**src/rtl/ps2_scancode_decoder.sv**
```systemverilog
// ps2_scancode_decoder: folds PS/2 set-2 E0/F0 prefixes into key events and queues them.
// Frames are parity-checked; status bytes are discarded without disturbing prefix state.
module ps2_scancode_decoder #(
    parameter int DEPTH = 4
) (
    input  logic       CLK,
    input  logic       reset,
    input  logic       en,
    input  logic       rdy,
    input  logic [8:0] frame,
    input  logic       evt_rd,
    output logic       evt_valid,
    output logic [7:0] evt_code,
    output logic       evt_ext,
    output logic       evt_rel,
    output logic       parity_err,
    output logic       overflow
);
    localparam int AW = $clog2(DEPTH);
    typedef enum logic [1:0] {IDLE, EXT, BRK, EXT_BRK} state_t;
    state_t state, state_n;
    logic rdy_m, rdy_s, rdy_d, armed, pulse;
    logic [1:0] warm;
    logic [8:0] frame_q;
    logic [7:0] b;
    logic odd, status, push_req, push_ext, push_rel, full, empty, pop, push;
    logic [AW:0] wptr, rptr;
    logic [9:0] mem [DEPTH];
    // armed stays low until rdy is seen low after reset, so a level held across reset is not an edge
    always_ff @(posedge CLK or negedge reset) begin
        if (!reset) begin
            rdy_m   <= 1'b0;
            rdy_s   <= 1'b0;
            rdy_d   <= 1'b0;
            warm    <= 2'b00;
            armed   <= 1'b0;
            pulse   <= 1'b0;
            frame_q <= '0;
        end else begin
            rdy_m   <= rdy;
            rdy_s   <= rdy_m;
            rdy_d   <= rdy_s;
            warm    <= {warm[0], 1'b1};
            armed   <= armed | (warm[1] & ~rdy_s);
            pulse   <= rdy_s & ~rdy_d & armed & en;
            if (rdy_s & ~rdy_d) frame_q <= frame;
        end
    end
    assign b        = frame_q[7:0];
    assign odd      = ^frame_q;
    assign status   = b inside {8'h00, 8'hAA, 8'hEE, 8'hFA, 8'hFE, 8'hFF};
    assign push_ext = (state == EXT) || (state == EXT_BRK);
    assign push_rel = (state == BRK) || (state == EXT_BRK);
    always_comb begin
        state_n  = state;
        push_req = 1'b0;
        if (pulse) begin
            if (!odd) begin
                state_n = IDLE;
            end else if (!status) begin
                if (b == 8'hE0) begin
                    state_n = (state == EXT_BRK) ? EXT_BRK : EXT;
                end else if (b == 8'hF0) begin
                    state_n = push_ext ? EXT_BRK : BRK;
                end else begin
                    push_req = 1'b1;
                    state_n  = IDLE;
                end
            end
        end
    end
    assign empty = (wptr == rptr);
    assign full  = (wptr == {~rptr[AW], rptr[AW-1:0]});
    assign pop   = evt_rd & ~empty;
    assign push  = push_req & (~full | pop);
    always_ff @(posedge CLK or negedge reset) begin
        if (!reset) begin
            state      <= IDLE;
            wptr       <= '0;
            rptr       <= '0;
            parity_err <= 1'b0;
            overflow   <= 1'b0;
        end else begin
            state      <= state_n;
            parity_err <= pulse & ~odd;
            overflow   <= push_req & full & ~pop;
            if (push) wptr <= wptr + (AW+1)'(1);
            if (pop) rptr <= rptr + (AW+1)'(1);
        end
    end
    always_ff @(posedge CLK) begin
        if (push) mem[wptr[AW-1:0]] <= {push_ext, push_rel, b};
    end
    assign evt_valid = ~empty;
    assign {evt_ext, evt_rel, evt_code} = empty ? 10'h000 : mem[rptr[AW-1:0]];
endmodule
```
**config.mk**
```make
export PLATFORM = asap7
export DESIGN_NAME = ps2_scancode_decoder
export DESIGN_NICKNAME = d
export VERILOG_FILES = /design/src/rtl/ps2_scancode_decoder.sv
export SDC_FILE = /design/constraint.sdc
export NUM_CORES = 1
export LEC_CHECK = 0
export ABC_AREA = 0
export BUFFER_PORTS_ARGS = -buffer_cell BUFx4_ASAP7_75t_R
export CORE_MARGIN = 1
export CORE_UTILIZATION = 50
export CORNER = WC
export DETAILED_ROUTE_END_ITERATION = 16
export PLACE_DENSITY = 0.7
export SLEW_MARGIN = 20
export SYNTH_ARGS = -nofsm -noshare
export SYNTH_HDL_FRONTEND = slang
export SYNTH_SLANG_ARGS = --single-unit
```
**constraint.sdc**
```tcl
# times in ps, capacitances in fF
create_clock -name CLK -period 515 [get_ports CLK]
set_input_delay 0 -clock CLK [delete_from_list [all_inputs] [get_ports CLK]]
set_output_delay 0 -clock CLK [all_outputs]
set_load 1 [all_outputs]
```
# Yosys cells after proc, flatten, opt, wreduce, memory -nomap -nowiden
# Memory sizes are Yosys's and may differ from the RTL's.
# Cells that the tools add are included.
# Widths: inputs -> output; s select.
totals:
  reg_bits: 26
  ram_bits: 40
  inputBits: 14
  output_inout_bits: 13
  elab_cells: 66
  mem_count: 1
classes:
  add_sub_neg: 2
  n_eq_ne: 13
  muxes: 14
  bitwise_logic: 18
  n_reduce_logical: 6
memory_table:
  columns: ["name", "words", "width", "read_ports", "rd_clocked_by_memory_dff", "wr", "line_no", "text"]
  rows:
  - ["mem", 4, 10, 1, 0, 1, "28", "logic [9:0] mem [DEPTH];"]
ops:
  columns: ["cell", "n"]
  rows:
  - ["$eq 8x8->1 const B", 7]
  - ["$mux 10", 1]
  - ["$mux 2", 5]
  - ["$and 1x1->1", 9]
  - ["$reduce_xor 9->1", 1]
  - ["$logic_not 8->1", 1]
  - ["$mux 1", 8]
  - ["$not 1->1", 7]
  - ["$add 3x1->3 const B", 2]
  - ["$eq 3x3->1", 2]
  - ["$reduce_bool 6->1", 1]
  - ["$eq 2x2->1 const B", 2]
  - ["$eq 2x1->1 const B", 1]
  - ["$logic_or 1x1->1", 2]
  - ["$ne 2x2->1 const B", 1]
  - ["$or 1x1->1", 2]
  - ["$reduce_and 2->1", 1]

# Logic depth before layout (Yosys ltp)
# Gate-level depths: netlist of the first run.
logic_depth:
  ltp_word: 9
  ltp_mapped: 9

# Worst setup path before layout of the first run
# Ideal clock, no wire load.
synth_timing:
  path_type: "reg2reg"
  start: "register wptr[0]"
  end: "memory mem[1][0]"
  t_arrival_ps: 423.1
  required_ps: 485.1
  path_slack_ps: 62.0
  stages_incl_launch_ff: 8
  n_path_buf: 1
  synth_period_minus_slack_ps: 453.0
  path_cell_list: "DFFASRHQNx1 XNOR2x2 AND4x2 OR3x1 OR4x1 BUFx3 OA21x2 AOI21x1"
synth_between:
  elab_chain_len: 7
  elab_cells_between_ends: 9
  classes_between: "2 x eq/ne; 2 x mux; 5 x bitwise"
synth_lines:
  columns: ["element", "line_no", "text"]
  rows:
  - ["start, declared", "27", "logic [AW:0] wptr, rptr;"]
  - ["start signal, assigned", "87", "if (push) wptr <= wptr + (AW+1)'(1);"]
  - ["$eq 3x3->1", "72", "assign empty = (wptr == rptr);"]
  - ["$not 1->1", "74", "assign pop = evt_rd & ~empty;"]
  - ["$and 1x1->1", "74", null]
  - ["$or 1x1->1", "75", "assign push = push_req & (~full | pop);"]
  - ["$and 1x1->1", "75", null]
  - ["$mux 1", "92", "if (push) mem[wptr[AW-1:0]] <= {push_ext, push_rel, b};"]
  - ["$mux 1 (implied by the code)", "92", null]
  - ["end, declared", "28", null]
# Several ways; a longest one is shown, not always the timed one.

# Final worst setup path of the first run
layout_timing:
  start: "register frame_q[1]"
  end: "register state[1]"
layout_between:
  elab_chain_len: 5
  elab_cells_between_ends: 16
  classes_between: "8 x eq/ne; 4 x mux; 4 x reduce/logical"
layout_lines:
  columns: ["element", "line_no", "text"]
  rows:
  - ["start, declared", "24", "logic [8:0] frame_q;"]
  - ["start signal, assigned", "46", "if (rdy_s & ~rdy_d) frame_q <= frame;"]
  - ["$eq 8x8->1", "63", "end else if (b == 8'hF0) begin"]
  - ["$mux 2", "63", null]
  - ["$mux 2", "61", "if (b == 8'hE0) begin"]
  - ["$mux 2", "60", "end else if (!status) begin"]
  - ["$mux 2", "58", "if (!odd) begin"]
  - ["end signal, assigned", "84", "state <= state_n;"]
  - ["end, declared", "21", "state_t state, state_n;"]
# Several ways; a longest one is shown, not always the timed one. The select of a mux whose other input is x is not followed.
# A chain may end at the register's enable or synchronous reset.

==> impl_metrics.yaml, run 1 <==
setup_path:
  slowest_stage: "DFFASRHQNx1"
  path_delay_family: "XOR/XNOR gates"
  cp.depth: 7
  criticalPathCategory: "reg2reg"
  required_ps: 579
  path_cells: "XNOR2x2, XNOR2x1, XNOR2x1, XNOR2x1, BUFx2, OR5x1, OAI21x1"
  start_kind: "register"
  crit_top_cell: "XNOR2x1"
  cpPeakStageDelay_ps: 123
  crit_start: "frame_q[1]$_DFFE_PN0P_"
  critPathBufInv: 1
  rr_startpoint: "frame_q[1]$_DFFE_PN0P_"
  ff2ff_path_depth: 7
  arrival_ps: 563
  endpoint_kind: "register"
  cp_max_fo: 5
floorplan:
  num_rows: 36
  io_pins: 27
  start_util_pct: 50.9
  dieArea_um2: 141
  die_w_um: 11.9
  coreArea_um2: 95.5
  chipHeight_um: 11.9
detailed_routing:
  routed_via_density: 6.36
  drt_pass1_iterations: 3
  wl_per_cell_um: 1.70
  wl_m3_um: 449
  antenna_left: 0
  num_vias: 3293
  m2_length_um: 344
  drc: 0
  drtIter0Drc: 82
  wl_m4_um: 73
  drt-total-wl_um: 883
finish:
  drive_gt1_share_pct: 44.8
  regArea_um2: 21.5
  layout_common_cells: "BUFx2 (64), OA21x2 (51), DFFHQNx1 (40)"
  final_net_count: 455
  syn2layout_area_growth_pct: 19.7
  fillers: 500
  instances_no_fill: 518
  layout_commonest_cell: "BUFx2"
  finish.instance_area_um2: 58.2
  final_util_pct: 60.9
  multi_input_area_um2: 22.6
  diodes: 0
job:
  maxCapViolCount: 0
timing:
  final-setup-viol-count: 0
  relSlewSlack_pct: 46.8
  setup_tns_ps: 0
  timing.hold.ws_ps: 10.0
  fmax_mhz: 2000
  min_period_over_period_pct: 96.9
  rsz0062_at_grt: "no"
  worst_pin_slew_ps: 170
  post-route-min-period_ps: 499
  hold_viol_final: 0
  final.setup_skew_ps: 10.2
  slew_viol_final: 0
synth:
  ys_ff_latch: 66
  synth_cell_types: 29
  synthCells: 346
  synth-seq-area-share_pct: 44.3
  yosysWarnings: 1
  post_synth.cell_area_avg_um2: 0.141
  mappedNetlistArea_um2: 48.6
clocking:
  clock-sinks: 66
  numCtsBuffers: 9
  worstSkewPairLatency_ps: 96
  htreeDepth: 3
  clkSlewWorstSetupHoldPaths_ps: 54
  cts_tree: "built"
  root_buffer: "BUFx2"
  clockBufferDepth: 2
pwr:
  combPwrFrac_pct: 53.7
  p_int_mw: 0.397
  p_seq_share_pct: 34.0
  leakagePower_nw: 608
  irDropWorstVdd_uv: 3660
  power_density_mw_per_mm2: 10500
  p_sw_share_pct: 34.7
  power.share.clock_pct: 12.3
  switchingPower_mw: 0.212
placed_design:
  routabilityCongestion: 0.551
  port_buffers: 26
  dp_hpwl_um: 597
  dpl-instance-area_um2: 53.7
  dpl.cell_count: 461
run_status:
  status: "complete, no violations"
global_route:
  grt_overflow: 0
  grt_pass1_vias: 3118
  grt_usage_pct: 8.35
  grt_max_degree: 37
  grt_pass1_wl_um: 1480
worst_hold_path:
  holdPathStages: 5
  worstHoldStart: "en"
  hold_class: "in2reg"
[layer usage]
metal  share of wire, %  track usage, %  up-vias
M2                   39            19.1     1831
M5                  1.8            2.14        0
M3                   51            16.9      140
M6                    0               0        0
M1                    -               -     1304
M4                  8.3            2.68       18
M7                    0               0        -
[tightest hold or removal path: stages]
cell    delay [ps]
BUFx2           23
BUFx4           37
BUFx2           28
AND3x1          20
BUFx2           26
[kinds of logic (layout without fill, tap and decap cells)]
logic type / after synthesis / in the layout / synth area share (%)
buf+inv: 69 / 143 / 9.24
other cells: 1 / 27 / 0.0900
flops: 66 / 66 / 44.3
compound gates: 121 / 121 / 27.0
simple gates: 73 / 73 / 13.9
xor+xnor: 16 / 16 / 5.46
[repair_timing]
action | in CTS | in global routing
endpoints found under the setup margin | 4 | 16
setup buffers | 0 | 1
hold endpoints to repair | 40 | 4
hold buffers | 39 | 1
resized for setup | 1 | 2
[registers in the layout, summed over array words and instances, names as in the netlist]
signal,flops
mem,40
pulse,1
rdy_m,1
parity_err,1
frame_q,9
state,2
rdy_s,1
overflow,1
wptr,3
rptr,3
rdy_d,1
armed,1
warm,2
[final timing paths]
| path | end | slack, ps |
|---|---|---|
| setup / recovery | state[1]$_DFFE_PN0P_ | 16 |
| hold / removal | pulse$_DFF_PN0_ | 10 |
| setup reg to reg | state[1]$_DFFE_PN0P_ | 16 |
| hold reg to reg | warm[1]$_DFF_PN0_ | 62 |
| max in group asynchronous | rptr[0]$_DFFE_PN0P_ | 435 |
| min in group asynchronous | frame_q[6]$_DFFE_PN0P_ | 26 |
[power by group through the flow]
stage	combinational [mW]	sequential (mW)	clock, mW
after global placement	0.312	0.212	0
after floorplan	0.261	0.208	0
after detailed placement	0.320	0.213	0
final	0.327	0.208	0.0751
after CTS	0.326	0.208	0.0759
after global routing	0.345	0.211	0.0799
[stage by stage]
| step | total power [mW] | setup WS, ps |
|---|---|---|
| 2_1_floorplan | 0.469 | 62.0 |
| 3_3_place_gp | 0.524 | 25.7 |
| 3_5_place_dp | 0.533 | 26.0 |
| 4_1_cts | 0.610 | 11.4 |
| 5_1_grt | 0.636 | 0.0693 |
| 6_report | 0.610 | 16.1 |
[synthesized netlist by cell type]
| library cell | instances | area (um2) |
|---|---|---|
| AND4x2 | 1 | 0.117 |
| XNOR2x1 | 6 | 1.05 |
| OR2x2 | 5 | 0.437 |
| OR3x1 | 14 | 1.22 |
| OA21x2 | 51 | 5.21 |
| AND2x2 | 3 | 0.262 |
| AOI211x1 | 1 | 0.175 |
| DFFASRHQNx1 | 26 | 9.86 |
| BUFx6f | 4 | 0.583 |
| AND4x1 | 2 | 0.204 |
| OAI21x1 | 2 | 0.233 |
| XOR2x2 | 3 | 0.481 |
| BUFx2 | 14 | 1.02 |
| XNOR2x2 | 7 | 1.12 |
| INVx1 | 38 | 1.66 |
| OA211x2 | 21 | 2.45 |
| AOI21x1 | 33 | 3.85 |
| DFFHQNx1 | 40 | 11.7 |
| NOR2x1 | 12 | 1.05 |
| BUFx3 | 10 | 0.875 |
| TIEHIx1 | 1 | 0.0437 |
| AO21x1 | 11 | 0.962 |
| BUFx4f | 3 | 0.350 |
| NAND2x1 | 24 | 2.10 |
| AO22x1 | 2 | 0.262 |
| OR5x1 | 1 | 0.117 |
| NOR2x2 | 4 | 0.583 |
| AND3x1 | 2 | 0.175 |
| OR4x1 | 5 | 0.510 |
[cell type report]
class,count,share of cell area [%]
flip-flops and latches,66,37.0
repair buffers,89,13.2
tie cells,27,2.03
inverters,38,2.88
clock buffers,14,2.35
multi-input cells,210,38.8
clock inverters,2,0.200
well taps,72,3.61
Power figures use the tool's default switching activity.
==> run 2, diff against run 1 <==
- CORE_UTILIZATION: 50 -> 28
- PLACE_DENSITY: 0.7 -> not set
==> run 2 against run 1 <==
Compared with the run above: clock power up 46%; die area up 64%; clock-buffer cell count down 2; critical path depth unchanged; combinational power about the same; non-clock buffer count down 2; power up 5.8%; largest power group unchanged; highest routed layer unchanged.
==> impl_metrics.yaml, run 2 (synthesis gave the netlist of run 1 again) <==
global_route:
  grt_overflow: 0
  grt_pass1_wl_um: 1490
  grt_pass1_vias: 3049
  grt_max_degree: 27
  grt_usage_pct: 5.07
detailed_routing:
  num_vias: 3266
  wl_m4_um: 56
  routed_via_density: 6.05
  m2_length_um: 383
  wl_m3_um: 449
  drt-total-wl_um: 903
  drtIter0Drc: 29
  drc: 0
  drt_pass1_iterations: 3
  antenna_left: 0
  wl_per_cell_um: 1.67
pwr:
  switchingPower_mw: 0.219
  irDropWorstVdd_uv: 2640
  power.share.clock_pct: 17.1
  combPwrFrac_pct: 50.6
  p_seq_share_pct: 32.4
  p_int_mw: 0.426
  leakagePower_nw: 626
  power_density_mw_per_mm2: 10800
  p_sw_share_pct: 33.9
timing:
  final-setup-viol-count: 0
  post-route-min-period_ps: 498
  fmax_mhz: 2010
  slew_viol_final: 0
  hold_viol_final: 0
  final.setup_skew_ps: 6.40
  worst_pin_slew_ps: 181
  setup_tns_ps: 0
  min_period_over_period_pct: 96.7
  rsz0062_at_grt: "no"
  relSlewSlack_pct: 43.5
setup_path:
  critPathBufInv: 1
  timing.rr.end: "mem[1][3]$_DFFE_PP_"
  ff2ff_path_depth: 7
  criticalPathCategory: "reg2reg"
  endpoint_kind: "register"
  rr_startpoint: "frame_q[1]$_DFFE_PN0P_"
  cp_max_fo: 22
  path_delay_family: "XOR/XNOR gates"
  required_ps: 583
  slowest_stage: "DFFASRHQNx1"
  arrival_ps: 566
  start_kind: "register"
  path_cells: "XNOR2x2, XNOR2x1, XNOR2x1, XNOR2x1, BUFx3, NOR2x2, AOI21x1"
  r2r_setup_slack_ps: 17
  cpPeakStageDelay_ps: 129
  crit_top_cell: "XNOR2x1"
clocking:
  cts_tree: "built"
  root_buffer: "BUFx4"
  clockBufferDepth: 2
  clkSlewWorstSetupHoldPaths_ps: 35
  worstSkewPairLatency_ps: 92
  cts_setup_buffers: 0
  postCtsHoldBufs: 38
  numCtsBuffers: 9
  htreeDepth: 3
  clock-sinks: 66
  cts_resized: 0
finish:
  drive_gt1_share_pct: 44.6
  final_util_pct: 35.0
  diodes: 0
  largest_reg_flops: 40
  layout_common_cells: "BUFx2 (55), OA21x2 (51), DFFHQNx1 (40)"
  final_net_count: 453
  syn2layout_area_growth_pct: 22.4
  instances_no_fill: 540
  layout_commonest_cell: "BUFx2"
job:
  maxCapViolCount: 0
placed_design:
  port_buffers: 26
  dp_hpwl_um: 643
  dpl.cell_count: 486
  routabilityCongestion: 0.521
floorplan:
  die_w_um: 15.2
  num_rows: 48
  io_pins: 27
  chipHeight_um: 15.2
  dieArea_um2: 230
  coreArea_um2: 170
  start_util_pct: 28.6
worst_hold_path:
  worstHoldStart: "evt_rd"
  holdPathStages: 5
  min_delay_worst_endpoint: "overflow$_DFF_PN0_"
  hold_class: "in2reg"
run_status:
  status: "complete, no violations"
==> run 2: layer usage <==
| layer | vias up | part of all wire, % | track usage (%) |
|---|---|---|---|
| M3 | 126 | 50 | 10.0 |
| M1 | 1302 | - | - |
| M2 | 1816 | 42 | 11.8 |
| M6 | 0 | 0 | 0 |
| M7 | - | 0 | 0 |
| M5 | 0 | 1.6 | 1.22 |
| M4 | 22 | 6.2 | 1.67 |
==> run 2: worst min-delay path, delay by kind of cell <==
| family | cells | cell delay, ps |
|---|---|---|
| AND/OR/NAND/NOR | 2 | 60 |
| buffers and inverters | 3 | 61 |
==> run 2: worst max-delay path by stage <==
stage	from	end	slack, ps	cells past startpoint
after CTS	frame_q[1]$_DFFE_PN0P_	mem[1][3]$_DFFE_PP_	17	7
after global placement	frame_q[1]$_DFFE_PN0P_	mem[1][4]$_DFFE_PP_	33	7
after global routing	rptr[0]$_DFFE_PN0P_	evt_code[0]	1	5
final	frame_q[1]$_DFFE_PN0P_	mem[1][3]$_DFFE_PP_	17	7
after floorplan	wptr[0]$_DFFE_PN0P_	mem[1][0]$_DFFE_PP_	62	7
after detailed placement	frame_q[1]$_DFFE_PN0P_	mem[1][3]$_DFFE_PP_	24	7
==> run 2: power groups by stage <==
stage	registers, mW	logic (mW)	clock network (mW)
after floorplan	0.208	0.261	0
after global placement	0.213	0.315	0
after detailed placement	0.214	0.324	0
after CTS	0.209	0.331	0.111
after global routing	0.212	0.345	0.116
final	0.209	0.326	0.110
==> run 2: area by class of cell <==
type / count / area (um2)
Tap cell: 96 / 2.80
Clock buffer: 12 / 2.00
Inverter: 38 / 1.66
Fill cell: 783 / 111
Multi-Input combinational cell: 210 / 22.6
Sequential cell: 66 / 21.5
Tie cell: 27 / 1.18
Timing Repair Buffer: 87 / 7.48
Clock inverter: 4 / 0.321
==> run 2: metrics by stage <==
step	hold WS [ps]	power (mW)	area [um2]	worst slack (ps)
after CTS	3.66	0.651	59.5	16.9
after global routing	0.130	0.673	59.5	1.26
after floorplan	-28.2	0.469	49.8	62.0
after global placement	18.7	0.529	54.0	33.2
final	3.83	0.645	59.5	17.1
after detailed placement	18.6	0.538	54.4	23.6
==> run 3, diff against run 2 <==
- ABC_AREA: 0 -> 1
- CELL_PAD_IN_SITES_DETAIL_PLACEMENT: not set -> 1
- CELL_PAD_IN_SITES_GLOBAL_PLACEMENT: not set -> 2
- CTS_CLUSTER_SIZE: not set -> 25
- PLACE_DENSITY_LB_ADDON: not set -> 0.1
==> run 3 against run 2 <==
Compared with the run above: sequential share of layout area fell by 1.7 points; power fell by 19%; critical endpoint is now mem[2][4]$_DFFE_PP_; largest power group unchanged; clock-buffer cell count is 3 higher.
==> impl_metrics.yaml, run 3 <==
timing:
  final-setup-viol-count: 0
  setup_slack_ps: 2.85
  worst_pin_slew_ps: 194
  fmax_mhz: 1950
  hold_viol_final: 0
  slew_viol_final: 0
  rsz0062_at_grt: "yes"
  relSlewSlack_pct: 39.5
  final.setup_skew_ps: 5.36
  setup_tns_ps: 0
  min_period_over_period_pct: 99.4
  post-route-min-period_ps: 512
  timing.hold.ws_ps: 7.55
clocking:
  clockBufferDepth: 2
  clkSlewWorstSetupHoldPaths_ps: 33
  numCtsBuffers: 9
  root_buffer: "BUFx4"
  clock-sinks: 66
  htreeDepth: 3
  cts_tree: "built"
  worstSkewPairLatency_ps: 91
job:
  maxCapViolCount: 0
floorplan:
  chipHeight_um: 15.6
  die_w_um: 15.6
  dieArea_um2: 244
  start_util_pct: 28.4
  io_pins: 27
  coreArea_um2: 183
  num_rows: 50
setup_path:
  critPathBufInv: 3
  cpPeakStageDelay_ps: 110
  arrival_ps: 593
  start_kind: "register"
  endpoint_kind: "register"
  criticalPathCategory: "reg2reg"
  cp_max_fo: 10
  path_delay_family: "simple AND/OR/NAND/NOR gates"
  path_cells: "BUFx2, INVx1, AND3x1, OAI21x1, NAND2x1, AOI21x1, BUFx2, NAND3x1, OAI21x1"
  slowest_stage: "DFFASRHQNx1"
  required_ps: 596
finish:
  diodes: 0
  layout_commonest_cell: "OAI21x1"
  regArea_um2: 21.5
  layout_common_cells: "OAI21x1 (90), INVx1 (63), BUFx2 (55)"
  syn2layout_area_growth_pct: 20.2
  fillers: 1075
  largest_reg_flops: 40
  final_net_count: 489
  drive_gt1_share_pct: 35.0
  multi_input_area_um2: 24.3
worst_hold_path:
  hold_class: "in2async"
synth:
  synth_common_cells: "OAI21x1 (90), INVx1 (63), DFFHQNx1 (40)"
  synthFlopType: "DFFHQNx1"
  synthCells: 375
  synth.area.top_cells: "DFFHQNx1 (22%), OAI21x1 (20%), DFFASRHQNx1 (19%), OA21x2 (6.1%), INVx1 (5.3%)"
  yosys.cell_count.top_type: "OAI21x1"
  mappedNetlistArea_um2: 52.0
  synth_top_area_share_pct: 22.4
  synth_cell_types: 30
  async_flop_share_pct: 39.4
  yosysWarnings: 1
  yosys.area.top_type: "DFFHQNx1"
  ys_ff_latch: 66
  synth-seq-area-share_pct: 41.4
  post_synth.cell_area_avg_um2: 0.139
detailed_routing:
  antenna_left: 0
  wl_per_cell_um: 1.93
  drt-total-wl_um: 1120
  num_vias: 3443
  drtIter0Drc: 58
  drc: 0
  routed_via_density: 5.94
  drt_pass1_iterations: 3
global_route:
  grt_pass1_wl_um: 1750
  grt_overflow: 0
  grt_max_degree: 27
  grt_usage_pct: 5.87
  grt_pass1_vias: 3349
pwr:
  leakagePower_nw: 698
  irDropWorstVdd_uv: 1370
  power_density_mw_per_mm2: 8410
  p_total_mw: 0.525
placed_design:
  dp_hpwl_um: 810
  dp_slack_ps: -4.13
  routabilityCongestion: 0.522
  port_buffers: 26
run_status:
  status: "complete, no violations"
-- run 3: cell types whose count changed in the layout (fill, tap and decap cells not counted), moves of 8 or more --
cell,delta
OA211x2,-21
AO22x1,+8
NAND2x1,-19
OAI21x1,+88
AOI21x1,-28
INVx1,+25
OA21x2,-20
AND3x1,+8
OR3x1,-13
-- run 3: worst min-delay path, delay by kind of cell --
family	cells	cell delay (ps)
buffers and inverters	4	153
-- run 3: area by class of cell --
type	instances	area share, %
clock buffers	15	2.82
well taps	100	4.67
tie cells	27	1.89
flip-flops and latches	66	34.4
repair buffers	88	12.2
inverters	68	4.97
clock inverters	1	0.117
multi-input cells	215	39.0
-- run 3: path summary, 6_finish.rpt --
check	start	end	slack [ps]	cells past startpoint
worst max-delay path	frame_q[4]$_DFFE_PN0P_	mem[2][4]$_DFFE_PP_	3	9
worst min-delay path	reset	rptr[0]$_DFFE_PN0P_	8	4
worst max register to register	frame_q[4]$_DFFE_PN0P_	mem[2][4]$_DFFE_PP_	3	9
worst min register to register	rdy_m$_DFF_PN0_	rdy_s$_DFF_PN0_	68	1
max in group asynchronous	reset	frame_q[7]$_DFFE_PN0P_	453	4
min in group CLK	frame[1]	frame_q[1]$_DFFE_PN0P_	18	5
-- run 3: cell families after synthesis --
kind of cell | synth area share, %
flip-flops | 41.4
XOR/XNOR | 4.32
AO/OA/AOI/OAI | 32.3
other | 0.0841
AND/OR/NAND/NOR | 9.95
buffers and inverters | 12.0
-- run 3: through the flow --
step	instance area, um2	utilization (%)	std cells
6_report	62.5	34.2	580
5_1_grt	62.5	34.2	580
4_1_cts	62.1	34.0	578
3_5_place_dp	57.8	31.6	527
3_3_place_gp	57.8	31.6	527
2_1_floorplan	53.2	-	401
-- run 3: where the power goes --
group,leakage [nW],switching (mW),internal (mW)
registers,167,0.0125,0.161
logic,500,0.141,0.120
clock network,31.0,0.0418,0.0484
-- run 3: timing repair --
| item | 4_1_cts | 5_1_grt |
|---|---|---|
| setup buffers | 3 | 1 |
| hold buffers | 32 | 1 |
| gates resized for setup | 0 | 4 |
| pin swaps | 0 | 0 |
| endpoints found under the setup margin | 28 | 48 |
| endpoints found under the hold margin | 41 | 2 |
-- run 3: metal layers --
layer	global-route usage (%)	up-vias	wire length (um)
M4	1.50	24	34
M7	0	-	0
M5	1.96	0	27
M6	0	0	0
M3	12.4	68	575
M2	12.6	1961	480
M1	-	1390	-
